## src/rtl/ex_mem.sv

```systemverilog
// ---------------------------------------------------------------------------
// ex_mem : execute -> memory pipeline register with load hold and ALU bypass
//
// Captures the execute-stage result every cycle. A captured load is held in
// this stage for LOAD_WAIT extra cycles while the synchronous data RAM
// returns its read data. During that time ex_stall tells upstream to freeze.
// flush replaces the stage contents with a bubble. The registered result
// also feeds an ALU-to-ALU bypass (loads are never bypassed from here).
//
// Parameters
//   LOAD_WAIT      extra cycles a load is held (1..7)
//
// Ports
//   clk            clock, all state updates on its rising edge
//   rst_n          synchronous active-low reset
//   flush          discard stage contents (branch/jump redirect)
//   ex_valid       execute stage presents a real instruction
//   ex_alu_res     ALU result / effective address            [31:0]
//   ex_write_data  store data, or pc+1 for jumps              [31:0]
//   ex_is_jump, ex_reg_wrenable, ex_mem_wrenable, ex_mem_to_reg  control bits
//   ex_write_reg   destination register                       [4:0]
//   alu_res, write_data, is_jump, reg_wrenable, mem_wrenable,
//   write_reg, mem_to_reg                registered copies to memory/writeback
//   ex_stall       upstream must hold its outputs this cycle
//   fwd_valid, fwd_reg, fwd_data         ALU-to-ALU bypass source
// ---------------------------------------------------------------------------
module ex_mem #(
   parameter int unsigned LOAD_WAIT = 1
) (
   input  logic        clk,
   input  logic        rst_n,
   input  logic        flush,
   input  logic        ex_valid,
   input  logic [31:0] ex_alu_res,
   input  logic [31:0] ex_write_data,
   input  logic        ex_is_jump,
   input  logic        ex_reg_wrenable,
   input  logic        ex_mem_wrenable,
   input  logic        ex_mem_to_reg,
   input  logic [4:0]  ex_write_reg,
   output logic [31:0] alu_res,
   output logic [31:0] write_data,
   output logic        is_jump,
   output logic        reg_wrenable,
   output logic        mem_wrenable,
   output logic [4:0]  write_reg,
   output logic        mem_to_reg,
   output logic        ex_stall,
   output logic        fwd_valid,
   output logic [4:0]  fwd_reg,
   output logic [31:0] fwd_data
);

   localparam int DATA_W = 32;
   localparam int REG_W  = 5;

   typedef enum logic [0:0] {
      RUN       = 1'b0,
      LOAD_HOLD = 1'b1
   } state_t;

   typedef struct packed {
      logic [DATA_W-1:0] alu_res;
      logic [DATA_W-1:0] write_data;
      logic              is_jump;
      logic              reg_wrenable;
      logic              mem_wrenable;
      logic [REG_W-1:0]  write_reg;
      logic              mem_to_reg;
   } entry_t;

   localparam entry_t BUBBLE = '0;

   // Turn raw execute-stage fields into a legal stage entry: invalid slots
   // become bubbles, r0 is never written, and an entry flagged as both store
   // and load is treated purely as a store.
   function automatic entry_t sanitize(
      input logic              valid,
      input logic [DATA_W-1:0] alu,
      input logic [DATA_W-1:0] wdata,
      input logic              jump,
      input logic              reg_we,
      input logic              mem_we,
      input logic              m2r,
      input logic [REG_W-1:0]  wreg
   );
      entry_t e;
      e = BUBBLE;
      if (valid) begin
         e.alu_res      = alu;
         e.write_data   = wdata;
         e.is_jump      = jump;
         e.reg_wrenable = reg_we & (wreg != '0);
         e.mem_wrenable = mem_we;
         e.write_reg    = wreg;
         e.mem_to_reg   = m2r & ~mem_we;
      end
      return e;
   endfunction

   // A load needs the RAM read data, so it must be held in this stage.
   function automatic logic is_load(
      input logic valid,
      input logic reg_we,
      input logic mem_we,
      input logic m2r
   );
      return valid & m2r & reg_we & ~mem_we;
   endfunction

   state_t      state_q, state_d;
   logic [2:0]  cnt_q, cnt_d;
   entry_t      entry_p0, entry_d;
   entry_t      cap;
   logic        cap_load;

   assign cap = sanitize(ex_valid, ex_alu_res, ex_write_data, ex_is_jump,
                         ex_reg_wrenable, ex_mem_wrenable, ex_mem_to_reg,
                         ex_write_reg);
   assign cap_load = is_load(ex_valid, ex_reg_wrenable, ex_mem_wrenable,
                             ex_mem_to_reg);

   // Next-state / next-entry logic
   always_comb begin
      state_d  = state_q;
      cnt_d    = cnt_q;
      entry_d  = entry_p0;
      ex_stall = 1'b0;
      unique case (state_q)
         RUN: begin
            entry_d = cap;
            if (cap_load) begin
               state_d = LOAD_HOLD;
               cnt_d   = 3'(LOAD_WAIT);
            end
         end
         LOAD_HOLD: begin
            ex_stall = 1'b1;
            // <= 1 rather than == 1 so a corrupted zero count cannot lock up.
            if (cnt_q <= 3'd1) begin
               state_d = RUN;
               cnt_d   = 3'd0;
            end else begin
               cnt_d = cnt_q - 3'd1;
            end
         end
         default: begin
            state_d = RUN;
            cnt_d   = 3'd0;
         end
      endcase
      if (flush) begin
         entry_d = BUBBLE;
         state_d = RUN;
         cnt_d   = 3'd0;
      end
   end

   // Stage register (p0): control state and the captured entry
   always_ff @(posedge clk) begin
      if (!rst_n) begin
         state_q  <= RUN;
         cnt_q    <= 3'd0;
         entry_p0 <= BUBBLE;
      end else begin
         state_q  <= state_d;
         cnt_q    <= cnt_d;
         entry_p0 <= entry_d;
      end
   end

   assign alu_res      = entry_p0.alu_res;
   assign write_data   = entry_p0.write_data;
   assign is_jump      = entry_p0.is_jump;
   assign reg_wrenable = entry_p0.reg_wrenable;
   assign mem_wrenable = entry_p0.mem_wrenable;
   assign write_reg    = entry_p0.write_reg;
   assign mem_to_reg   = entry_p0.mem_to_reg;

   // Jumps write pc+1 (carried in write_data) to the link register.
   assign fwd_valid = entry_p0.reg_wrenable & ~entry_p0.mem_to_reg;
   assign fwd_reg   = entry_p0.write_reg;
   assign fwd_data  = entry_p0.is_jump ? entry_p0.write_data : entry_p0.alu_res;

endmodule

```

## config.mk

```make
export PLATFORM = asap7
export DESIGN_NAME = ex_mem
export DESIGN_NICKNAME = d
export VERILOG_FILES = /design/src/rtl/ex_mem.sv
export SDC_FILE = /design/constraint.sdc
export NUM_CORES = 1
export LEC_CHECK = 0
export BUFFER_PORTS_ARGS = -buffer_cell BUFx4_ASAP7_75t_R
export CELL_PAD_IN_SITES_DETAIL_PLACEMENT = 0
export CELL_PAD_IN_SITES_GLOBAL_PLACEMENT = 2
export CORE_MARGIN = 1
export CORE_UTILIZATION = 30
export CORNER = BC
export DETAILED_ROUTE_END_ITERATION = 8
export PLACE_DENSITY = 0.93
export SYNTH_ARGS = -nofsm -noshare
export SYNTH_HDL_FRONTEND = slang
export SYNTH_SLANG_ARGS = --single-unit
```

## constraint.sdc

```tcl
# times in ps, capacitances in fF
create_clock -name clk -period 195 [get_ports clk]
set_clock_uncertainty 15 [all_clocks]
set_input_delay 0 -clock clk [delete_from_list [all_inputs] [get_ports clk]]
set_output_delay 0 -clock clk [all_outputs]
set_load 1 [all_outputs]
```

== Word level (Yosys, flattened, before mapping) ==
Cells that the tools add are included.

* Add/subtract/negate cells: 1
* Multiply operators: 0
* Divide/modulo/power cells: 0
* Magnitude comparators: 1
* Equal/unequal tests: 1
* Shift operators: 0
* Multiplexer cells: 9
* Bitwise logic cells: 10
* Reductions and logical operators: 2

{| class="wikitable"
|+ Operator list
! operator !! count
|-
| $mux W73 || 1
|-
| $mux W32 || 1
|-
| $and A1 B1 Y1 || 6
|-
| $mux W3 || 2
|-
| $pmux W3 S2 || 1
|-
| $reduce_bool A5 Y1 || 1
|-
| $not A1 Y1 || 4
|-
| $le A3 B1 Y1 const B || 1
|-
| $mux W1 || 3
|-
| $sub A3 B1 Y3 const B || 1
|-
| $ne A2 B2 Y1 const B || 1
|-
| $pmux W1 S2 || 1
|-
| $reduce_or A2 Y1 || 1
|}

* Register bits: 77
* Latch bits: 0
* Memory bits (writable): 0
* ROM bits: 0
* Bits of input ports: 77
* Output and inout bits: 112
* Word-level logic and storage cells: 33
* Memories: 0

== Depth between registers and ports, before layout ==
Gate-level depths: netlist (run 1).

* Depth in word-level cells: 5
* Gate-level depth with buffers: 6
* Depth with buffers taken out: 3

== Worst setup path after synthesis (run 1) ==
No wires, ideal clock.

* Path type: register -> register
* Start: register state_q
* End: register entry_p0, in the netlist alu_res[11]
* Setup time: 14.9 ps
* Arrival time: 122.1 ps
* Setup slack: 42.9 ps
* Cell stages (with the launch flop): 6
* Path buffers: 2
* Period minus slack after synthesis: 152.1 ps
* Cells stage by stage: DFFHQNx1 BUFx6f AND2x4 BUFx6f AO22x1 AND2x4

{| class="wikitable"
|+ RTL lines
! what !! line !! source
|-
| start, declared || 111 || <nowiki>state_t state_q, state_d;</nowiki>
|-
| start signal, assigned || 166 || <nowiki>state_q <= state_d;</nowiki>
|-
| end signal, assigned || 168 || <nowiki>entry_p0 <= entry_d;</nowiki>
|-
| end, declared || 113 || <nowiki>entry_t entry_p0, entry_d;</nowiki>
|}

==> results_tabular.tex, run 1 <==
\begin{tabular}{lr}
\hline
Metric & Value \\
\hline
\multicolumn{2}{l}{\textbf{Logic synthesis}} \\
\quad Post-synthesis compound-gate area fraction & between 20\% and 30\% \\
\quad Most common cell in the netlist & INVx1 \\
\quad Primary flip-flop cell chosen by synthesis mapping & DFFHQNx1 \\
\quad Proportion of netlist area held by the largest area contributor & about two fifths \\
\quad Adder-cell area share of the yosys netlist & 0\% \\
\quad Average cell area after synthesis & 0.134 sq um \\
\quad Async SR Flop Fraction & 0\% \\
\quad Main combinational cell family by area after synthesis & compound AO/OA/AOI/OAI gates \\
\quad Gate count after technology mapping & 424 \\
\quad Largest area contributor in the synthesized netlist & DFFHQNx1 \\
\quad Area share of and/or/nand/nor cells after synthesis & 22.8\% \\
\quad Total of warnings raised by yosys & 1 \\
\quad Post-synthesis cell area & 56.8 sq um \\
\quad Most frequent cells after synthesis & 79 x INVx1, 77 x DFFHQNx1, 55 x AO22x1 \\
\quad Number of library cell types mapped by synthesis & 25 \\
\quad Area share of xor/xnor cells in the synthesized design & 0\% \\
\quad Top post-synthesis cells by area & DFFHQNx1 40\%, AO22x1 13\%, AND2x4 11\% \\
\quad FF+latch count, synth & 77 \\
\quad Sequential fraction of the synthesis area & 39.5\% \\
\quad Total nets after synthesis & 501 \\
\multicolumn{2}{l}{\textbf{GRT}} \\
\quad Via count of the first global-routing pass & 5288 \\
\quad Total Routing Usage GR & 7.51\% \\
\quad Pin count of the biggest net entering global routing & 32 \\
\quad Global-route wire length before repair & between 2 and 2.5 mm \\
\quad Overflow left after global routing & 0 \\
\multicolumn{2}{l}{\textbf{Clocking}} \\
\quad H-Tree Depth & 3 \\
\quad Clock slew at the register clock pins of the worst setup and hold paths & 18 ps \\
\quad TritonCTS clock tree & done \\
\quad Number of buffers added by the clock tree synthesis step & 9 \\
\quad Worst skew pair latency & approximately 47 ps \\
\quad Clock Tree Buf Depth & 2 \\
\quad CTS root buf & BUFx4 \\
\quad Clock tree sinks & 77 \\
\multicolumn{2}{l}{\textbf{Hold path}} \\
\quad Path category of the worst min-delay check & primary input to flop \\
\quad Worst hold start & ex\_alu\_res[31] \\
\quad Worst-case hold path end point & alu\_res[31] \\
\quad Depth of the worst hold-timing path & 6 \\
\multicolumn{2}{l}{\textbf{Final layout}} \\
\quad Multi-input logic area & approximately 27 sq um \\
\quad Area growth from synthesis to layout & 74.5\% \\
\quad \# fillers & 892 \\
\quad Number of nets in the final layout & between 900 and 1000 \\
\quad ANT cells & 0 \\
\quad Storage cell area & 22.5 sq um \\
\quad Layout cell share with drive strength beyond 1 & 71.2\% \\
\multicolumn{2}{l}{\textbf{Timing}} \\
\quad Unrepaired setup endpoints after global routing & yes \\
\quad Achievable frequency & 5.24 GHz \\
\quad Measured slew at the worst slew-check pin & 64.2 ps \\
\quad Final min period & 191 ps \\
\quad Worst slew margin & between 70\% and 80\% \\
\quad Final critical-path setup slack & 4.25 ps \\
\quad Hold Vio Cnt, Final & 0 \\
\quad Number of max-slew violations in the final report & 0 \\
\quad Final clock period utilization by the worst path & between 90\% and 100\% \\
\quad Final hold slack & 1.97 ps \\
\quad Count of final setup violators & 0 \\
\multicolumn{2}{l}{\textbf{Setup path}} \\
\quad Standard cell with the maximum stage delay on the critical path & DFFHQNx2 \\
\quad Worst EP required & 226 ps \\
\quad Critical Path Most Common Cell & BUFx2 \\
\quad Worst Path Arrival & $\sim$220 ps \\
\quad Endpoint of the worst register-to-register path & alu\_res[4] \\
\quad Critical path's top delay family & flip-flops \\
\quad Register-to-register path setup slack & 4 ps \\
\quad Worst setup SP type & flop \\
\quad Maximum cell stage delay along the critical path & 56 ps \\
\quad Buf+Inv Stages, Crit Path & 3 \\
\quad Type of the worst setup path & flop to flop \\
\quad Startpoint of the worst register-to-register path & state\_q \\
\quad Endpoint type of the worst setup path & flop \\
\quad List of cells traversed by the critical path & AND2x6 > BUFx6f > AO22x2 > BUFx2 > AND2x4 > BUFx2 \\
\quad Number of cells on the worst reg-to-reg path & 6 \\
\quad Top fanout value on the critical path & 31 \\
\multicolumn{2}{l}{\textbf{Floorplanning}} \\
\quad Floorplan die area & roughly 250 sq um \\
\quad Row cnt & 50 \\
\quad DIE HEIGHT & between 15 and 20 microns \\
\quad Starting density of the core & 30.7\% \\
\quad Area of the core & 185 sq um \\
\quad Chip width & 15.8 microns \\
\quad Number of I/O pins & 189 \\
\multicolumn{2}{l}{\textbf{Job}} \\
\quad Max-cap violation count & 0 \\
\multicolumn{2}{l}{\textbf{Detailed routing}} \\
\quad Detailed-route DRC error count & 0 \\
\quad Total number of vias & 5479 \\
\quad Post-route ant nets & 0 \\
\quad Routed length per instance & 1.65 microns \\
\quad Via density per instance & 5.57 \\
\quad Length of the first detailed-routing pass in iterations & 4 \\
\quad Iter 0 DRT Violations & between 50 and 60 \\
\quad Overall routed net length & 1.62 mm \\
\multicolumn{2}{l}{\textbf{Placed design}} \\
\quad IO buf count & 188 \\
\quad Weighted congestion at the end of routability-driven global placement & 0.544 \\
\quad Estimated wirelength of the detail-placed design & 1.11 mm \\
\quad Place WS & approximately 18 ps \\
\multicolumn{2}{l}{\textbf{Run status}} \\
\quad Run status & finished, final reports clean \\
\multicolumn{2}{l}{\textbf{Power}} \\
\quad IR drop worst, VDD & 0.00499 V \\
\quad Static leakage power & 67.4 nW \\
\quad Power per standard cell area & 13500 nW/um\^{}2 \\
\hline
\end{tabular}
==> cell usage in the layout, fill, tap and decap left out, types with 4 or more instances in the layout <==
cell / synthesis / layout
INVx1: 79 / 79
AO22x2: 15 / 15
AND2x2: 34 / 34
NAND2x1: 35 / 33
BUFx6f: 12 / 10
OA21x2: 34 / 34
BUFx3: 6 / 8
DFFHQNx1: 77 / 75
AO22x1: 55 / 55
BUFx4: 0 / 196
AND2x4: 42 / 41
INVx3: 0 / 4
BUFx2: 17 / 273
==> where the power goes <==
| group | total (mW) | internal, mW | switching (mW) |
|---|---|---|---|
| sequential | 0.619 | 0.611 | 0.00832 |
| clock | 0.356 | 0.140 | 0.215 |
| combinational | 0.359 | 0.244 | 0.115 |
==> cell type report <==
| type | count | share of cell area, % |
|---|---|---|
| Timing Repair Buffer | 479 | 41.9 |
| Multi-Input combinational cell | 231 | 27.4 |
| Sequential cell | 77 | 22.7 |
| Inverter | 80 | 3.59 |
| Tap cell | 100 | 2.94 |
| Clock buffer | 12 | 1.15 |
| Clock inverter | 4 | 0.294 |
==> metrics by stage <==
step                      power [mW]  util, %  area [sq um]  TNS (ps)  std cells
after global routing            1.37     53.5          99.1     -6.69        983
after floorplan                0.771        -          56.8         0        424
after global placement         0.884     41.6          77.0         0        692
final                           1.33     53.5          99.1         0        983
after detailed placement       0.884     41.6          77.0         0        692
after CTS                       1.28     48.3          89.5         0        855
==> tightest hold or removal path, stage by stage <==
cell	delay (ps)
BUFx2	10
BUFx4	17
BUFx2	12
AO22x1	13
BUFx2	12
AND2x2	13
==> layer usage <==
metal,GRT usage (%),wire length (microns)
M7,0,0
M6,0,0
M5,3.83,106
M4,2.67,116
M3,15.5,823
M2,14.6,575
==> kinds of logic after synthesis <==
family	after synthesis
and+or+nand+nor	119
buffers and inverters	116
AOI/OAI and AO/OA	112
DFF	77
==> worst max path at each step <==
stage,from,endpoint,slack [ps],depth (start not counted)
after floorplan,state_q,alu_res[11],43,5
after global placement,state_q,mem_to_reg,19,4
after detailed placement,state_q,mem_wrenable,18,4
after CTS,state_q,write_data[29],4,6
after global routing,is_jump,fwd_data[11],-1,5
final,state_q,alu_res[4],4,6
==> what timing repair did <==
action / CTS / global route
resized for setup: 5 / 8
endpoints found under the hold margin: 77 / 46
cloned: 0 / 1
setup endpoints to repair: 30 / 16
setup buffers: 3 / 1
hold buffers: 144 / 126
pin swaps: 0 / 1
(Power assumes the default switching activity.)
==> run 2, diff against run 1 <==
Settings changed: CORE_ASPECT_RATIO set to 0.7, CORE_UTILIZATION 30 to 32, PLACE_DENSITY 0.93 to 0.95.
Clock period 195 ps to 240 ps, I/O delays scaled along.
==> run 2 against run 1 <==
  * The flow now finishes with violations (setup timing)
  * Combinational power decreased by 21%
  * Die area decreased by 5.1%
  * First-iteration DRC count increased by 15%
  * Final area decreased by 3.4%
  * Via count about the same
  * Global-route usage decreased by 0.14 points
  * Hold slack got worse by 0.093 ps
  * Non-clock buffer count decreased by 29
  * Final cell count decreased by 5.0%
  * Flip-flop and latch count unchanged
  * Core utilization increased by 2.3 points
==> results_tabular.tex, run 2 (synthesis results as in run 1) <==
\begin{tabular}{lr}
\hline
Metric & Value \\
\hline
\multicolumn{2}{l}{\textbf{GRT}} \\
\quad Overflow left after global routing & 0 \\
\quad Pin count of the biggest net entering global routing & between 70 and 80 \\
\quad Total Routing Usage GR & under 10\% \\
\quad Via count of the first global-routing pass & 4917 \\
\quad Global-route wire length before repair & 2.29 mm \\
\multicolumn{2}{l}{\textbf{Floorplanning}} \\
\quad Number of I/O pins & approximately 190 \\
\quad Row cnt & 40 \\
\quad Starting density of the core & roughly a third \\
\quad Chip width & 17.9 microns \\
\quad Floorplan die area & approximately 240 sq um \\
\quad Area of the core & between 150 and 200 sq um \\
\quad DIE HEIGHT & 13.1 microns \\
\multicolumn{2}{l}{\textbf{Setup path}} \\
\quad Endpoint type of the worst setup path & output pin \\
\quad Worst setup SP type & flop \\
\quad Worst Path Arrival & 237 ps \\
\quad Type of the worst setup path & flop to output pin \\
\quad Worst EP required & 225 ps \\
\quad Top fanout value on the critical path & 50 \\
\multicolumn{2}{l}{\textbf{Final layout}} \\
\quad Area growth from synthesis to layout & 68.5\% \\
\quad Commonest cells after routing, fill and taps aside & 257 x BUFx2, 197 x BUFx4, 79 x INVx1 \\
\quad Number of cells in the finished layout apart from fillers & 934 \\
\quad Layout cell share with drive strength beyond 1 & 69.9\% \\
\quad Number of nets in the final layout & 926 \\
\quad Core utilization of the finished layout & 55.8\% \\
\quad Most common library cell in the layout ignoring fill and taps & BUFx2 \\
\quad ANT cells & 0 \\
\multicolumn{2}{l}{\textbf{Run status}} \\
\quad Run status & complete, but fails checks \\
\quad Violations in the final reports & setup timing \\
\multicolumn{2}{l}{\textbf{Detailed routing}} \\
\quad Via density per instance & 5.87 \\
\quad Total number of vias & $\sim$5500 \\
\quad Post-route ant nets & 0 \\
\quad Length of the first detailed-routing pass in iterations & 3 \\
\quad Overall routed net length & 1.58 mm \\
\quad Iter 0 DRT Violations & 63 \\
\quad Detailed-route DRC error count & 0 \\
\quad Routed length per instance & 1.69 microns \\
\multicolumn{2}{l}{\textbf{Timing}} \\
\quad Achievable frequency & 3.96 GHz \\
\quad Final min period & 252 ps \\
\quad Worst slew margin & 47.7\% \\
\quad Hold Vio Cnt, Final & 0 \\
\quad Number of max-slew violations in the final report & 0 \\
\quad Measured slew at the worst slew-check pin & between 150 and 200 ps \\
\quad Final critical-path setup slack & -12.4 ps \\
\quad Final clock period utilization by the worst path & 105\% \\
\quad Count of final setup violators & 8 \\
\multicolumn{2}{l}{\textbf{Power}} \\
\quad IR drop worst, VDD & 0.00472 V \\
\quad Static leakage power & 63.6 nW \\
\quad Power per standard cell area & between 10000 and 15000 nW/um\^{}2 \\
\multicolumn{2}{l}{\textbf{Clocking}} \\
\quad Worst skew pair latency & between 40 and 50 ps \\
\quad TritonCTS clock tree & done \\
\quad Clock Tree Buf Depth & 2 \\
\quad Clock tree sinks & 77 \\
\quad Clock slew at the register clock pins of the worst setup and hold paths & 18 ps \\
\quad Number of buffers added by the clock tree synthesis step & 9 \\
\quad H-Tree Depth & 3 \\
\quad CTS root buf & BUFx4 \\
\quad Setup Fix Bufs, Post-CTS & 0 \\
\multicolumn{2}{l}{\textbf{Placed design}} \\
\quad Estimated wirelength of the detail-placed design & around 1.0 mm \\
\quad Weighted congestion at the end of routability-driven global placement & 0.558 \\
\quad Placed insts & 662 \\
\quad IO buf count & 188 \\
\multicolumn{2}{l}{\textbf{Job}} \\
\quad Max-cap violation count & 0 \\
\multicolumn{2}{l}{\textbf{Hold path}} \\
\quad Path category of the worst min-delay check & primary input to flop \\
\hline
\end{tabular}
[run 2: critical path: stages, from the launching register on]
cell,delay [ps]
DFFHQNx2,45
BUFx4f,26
NAND2x1,32
OA21x2,19
BUFx4,18
[run 2: metal layers]
| metal | wire length, microns | global-route usage (%) | up-vias |
|---|---|---|---|
| M1 | - | - | 2213 |
| M2 | 614 | 16.8 | 2832 |
| M3 | 704 | 12.7 | 334 |
| M4 | 182 | 4.19 | 102 |
| M5 | 76 | 2.79 | 0 |
| M6 | 0 | 0 | 0 |
| M7 | 0 | 0 | - |
[run 2: final timing paths]
kind	startpoint	to	slack, ps	cells after the start
setup / recovery	is_jump	fwd_data[1]	-12	4
setup reg to reg	state_q	write_data[13]	17	5
hold / removal	ex_write_data[3]	write_data[3]	2	6
hold reg to reg	cnt_q[0]	cnt_q[0]	47	2
[run 2: what timing repair did]
action,CTS,global route
resized for setup,0,2
hold endpoints to repair,77,48
endpoints found under the setup margin,0,11
hold buffers,137,119
[run 2: report_power, final]
part,internal [mW],total [mW],switching (mW)
clock,0.175,0.343,0.168
combinational,0.192,0.283,0.0917
sequential,0.496,0.503,0.00657
total,0.863,1.13,0.266
[run 2: final cells by class]
cell class	instances	area, sq um
Fill cell	841	75.7
Timing Repair Buffer	450	38.5
Multi-Input combinational cell	231	27.0
Sequential cell	77	22.5
Inverter	80	3.54
Tap cell	80	2.33
Clock buffer	14	1.69
Clock inverter	2	0.146
[run 2: per-stage QoR]
step	instance area, sq um	hold slack [ps]	TNS [ps]	power (mW)	worst slack, ps
2_1_floorplan	56.8	-9.28	0	0.626	87.9
3_3_place_gp	75.2	8.22	0	0.714	48.3
3_5_place_dp	75.2	8.54	0	0.715	45.9
4_1_cts	87.0	-33.9	0	1.09	9.95
5_1_grt	95.7	0.174	-11.8	1.16	-7.87
6_report	95.7	1.88	-41.3	1.13	-12.4
==> run 3, diff against run 2 <==
Clock period 240 ps to 300 ps, I/O delays scaled along.
==> run 3 against run 2 <==
  * Final area shrank 0.64%
  * Non-clock buffer count is 6 lower
  * Sequential power decreased by 20%
  * Core utilization shrank 0.36 points
  * Largest power group unchanged
  * The flow now finishes without violations
  * Die area unchanged
  * Via count decreased by 3.0%
  * Combinational power fell by 20%
  * Clock-buffer cell count shrank 2
  * Setup slack better by 82 ps
  * Register-to-register slack improved by 61 ps
==> results_tabular.tex, run 3 (synthesis results as in run 1) <==
\begin{tabular}{lr}
\hline
Metric & Value \\
\hline
\multicolumn{2}{l}{\textbf{GRT}} \\
\quad Global-route wire length before repair & 2.28 mm \\
\quad Total Routing Usage GR & 7.32\% \\
\quad Overflow left after global routing & 0 \\
\quad Pin count of the biggest net entering global routing & 77 \\
\quad Via count of the first global-routing pass & slightly below 5000 \\
\multicolumn{2}{l}{\textbf{Timing}} \\
\quad Setup tns final & 0 ps \\
\quad Final clock period utilization by the worst path & 76.9\% \\
\quad Count of final setup violators & 0 \\
\quad Unrepaired setup endpoints after global routing & no \\
\quad Hold Vio Cnt, Final & 0 \\
\quad Final min period & 231 ps \\
\quad Worst slew margin & 62.4\% \\
\quad Final critical-path setup slack & 69.2 ps \\
\quad Number of max-slew violations in the final report & 0 \\
\quad Final hold slack & 1.49 ps \\
\quad Measured slew at the worst slew-check pin & 120 ps \\
\quad Achievable frequency & 4.33 GHz \\
\multicolumn{2}{l}{\textbf{Setup path}} \\
\quad Type of the worst setup path & flop to output pin \\
\quad Standard cell with the maximum stage delay on the critical path & DFFHQNx2 \\
\quad Worst Path Arrival & 216 ps \\
\quad Critical path's top delay family & buffers and inverters \\
\quad Endpoint type of the worst setup path & output pin \\
\quad Worst setup SP type & flop \\
\quad Top fanout value on the critical path & 65 \\
\quad Buf+Inv Stages, Crit Path & 2 \\
\quad Maximum cell stage delay along the critical path & $\sim$43 ps \\
\quad List of cells traversed by the critical path & BUFx6f > NAND2x1 > OA21x2 > BUFx4 \\
\quad Worst EP required & 285 ps \\
\multicolumn{2}{l}{\textbf{Clocking}} \\
\quad Setup Fix Bufs, Post-CTS & 0 \\
\quad Worst skew pair latency & 47 ps \\
\quad Number of buffers added by the clock tree synthesis step & 9 \\
\quad Clock Tree Buf Depth & 2 \\
\quad Clock tree sinks & 77 \\
\quad TritonCTS clock tree & done \\
\quad CTS root buf & BUFx4 \\
\quad H-Tree Depth & 3 \\
\quad Clock slew at the register clock pins of the worst setup and hold paths & about 18 ps \\
\multicolumn{2}{l}{\textbf{Detailed routing}} \\
\quad Detailed-route DRC error count & 0 \\
\quad M3 wire len & 658 microns \\
\quad Wl on M2 & roughly 620 microns \\
\quad M4 WL & 170 microns \\
\quad Length of the first detailed-routing pass in iterations & 3 \\
\quad Overall routed net length & between 1.5 and 2 mm \\
\quad Total number of vias & 5314 \\
\quad Via density per instance & roughly 5.7 \\
\quad Iter 0 DRT Violations & 30 \\
\quad Post-route ant nets & 0 \\
\quad Routed length per instance & 1.64 microns \\
\multicolumn{2}{l}{\textbf{Final layout}} \\
\quad Number of nets in the final layout & just over 900 \\
\quad Final std cell area, no fill & 95.1 sq um \\
\quad Area growth from synthesis to layout & 67.5\% \\
\quad Most common library cell in the layout ignoring fill and taps & BUFx2 \\
\quad Commonest cells after routing, fill and taps aside & 254 x BUFx2, 197 x BUFx4, 79 x INVx1 \\
\quad Layout cell share with drive strength beyond 1 & 69.7\% \\
\quad ANT cells & 0 \\
\multicolumn{2}{l}{\textbf{Placed design}} \\
\quad IO buf count & $\sim$190 \\
\quad Place WS & 103 ps \\
\quad Post-Place Cell Area & 75.0 sq um \\
\quad Weighted congestion at the end of routability-driven global placement & 0.554 \\
\quad Estimated wirelength of the detail-placed design & about 980 microns \\
\multicolumn{2}{l}{\textbf{Power}} \\
\quad Total power of the final layout & roughly 890 uW \\
\quad Power per standard cell area & roughly 9300 nW/um\^{}2 \\
\quad IR drop worst, VDD & between 0.002 and 0.003 V \\
\quad Static leakage power & approximately 63 nW \\
\multicolumn{2}{l}{\textbf{Floorplanning}} \\
\quad Chip width & 17.9 microns \\
\quad Area of the core & approximately 170 sq um \\
\quad DIE HEIGHT & 13.1 microns \\
\quad Number of I/O pins & 189 \\
\quad Row cnt & 40 \\
\quad Starting density of the core & between 30\% and 40\% \\
\quad Floorplan die area & 236 sq um \\
\multicolumn{2}{l}{\textbf{Run status}} \\
\quad Run status & finished, final reports clean \\
\multicolumn{2}{l}{\textbf{Job}} \\
\quad Max-cap violation count & 0 \\
\multicolumn{2}{l}{\textbf{Hold path}} \\
\quad Path category of the worst min-delay check & primary input to flop \\
\hline
\end{tabular}
run 3: changes by cell type in the layout (fill, tap and decap cells not counted), sizes merged:
cell  previous run  this run
INV             82        83
BUF            464       456
run 3: repair_timing:
| action | in CTS | in global routing |
|---|---|---|
| hold buffers | 137 | 116 |
| endpoints found under the hold margin | 77 | 49 |
| resized for setup | 0 | 0 |
run 3: layout make-up:
cell class	instances	area [sq um]
clock inverters	3	0.219
fillers	840	76.4
repair buffers	444	38.1
well taps	80	2.33
flip-flops and latches	77	22.5
clock buffers	12	1.46
multi-input cells	231	27.0
inverters	80	3.54
run 3: path summary, 6_finish.rpt:
| path | slack [ps] | endpoint | cells past startpoint | start |
|---|---|---|---|---|
| max | 69 | fwd_data[31] | 4 | is_jump |
| min | 1 | alu_res[14] | 6 | ex_alu_res[14] |
| max reg2reg | 78 | alu_res[13] | 5 | state_q |
| min reg2reg | 46 | cnt_q[0] | 2 | cnt_q[0] |
run 3: layer usage:
metal / vias to the layer above / global-route usage (%) / part of all wire, %
M3: 318 / 12.7 / 43
M1: 2200 / - / -
M6: 0 / 0 / 0
M7: - / 0 / 0
M5: 0 / 2.74 / 4.7
M2: 2695 / 16.8 / 41
M4: 101 / 4.03 / 11
run 3: power by group:
group	leakage [nW]	switching, mW	internal (mW)
clock network	1.33	0.135	0.126
registers	12.7	0.00516	0.397
logic	49.1	0.0723	0.152
total	63.1	0.212	0.675
run 3: worst reg2reg max path: cells and delay by family (launching register included):
| family | cells | stage delay, ps |
|---|---|---|
| AO/OA/AOI/OAI | 1 | 54 |
| flip-flops | 1 | 65 |
| buffers and inverters | 2 | 27 |
| AND/OR/NAND/NOR | 2 | 62 |
run 3: through the flow:
stage               std cells  utilization, %
floorplan                 424               -
global placement          659            43.7
detailed placement        659            43.7
CTS                       811            50.5
global route              927            55.5
finish                    927            55.5
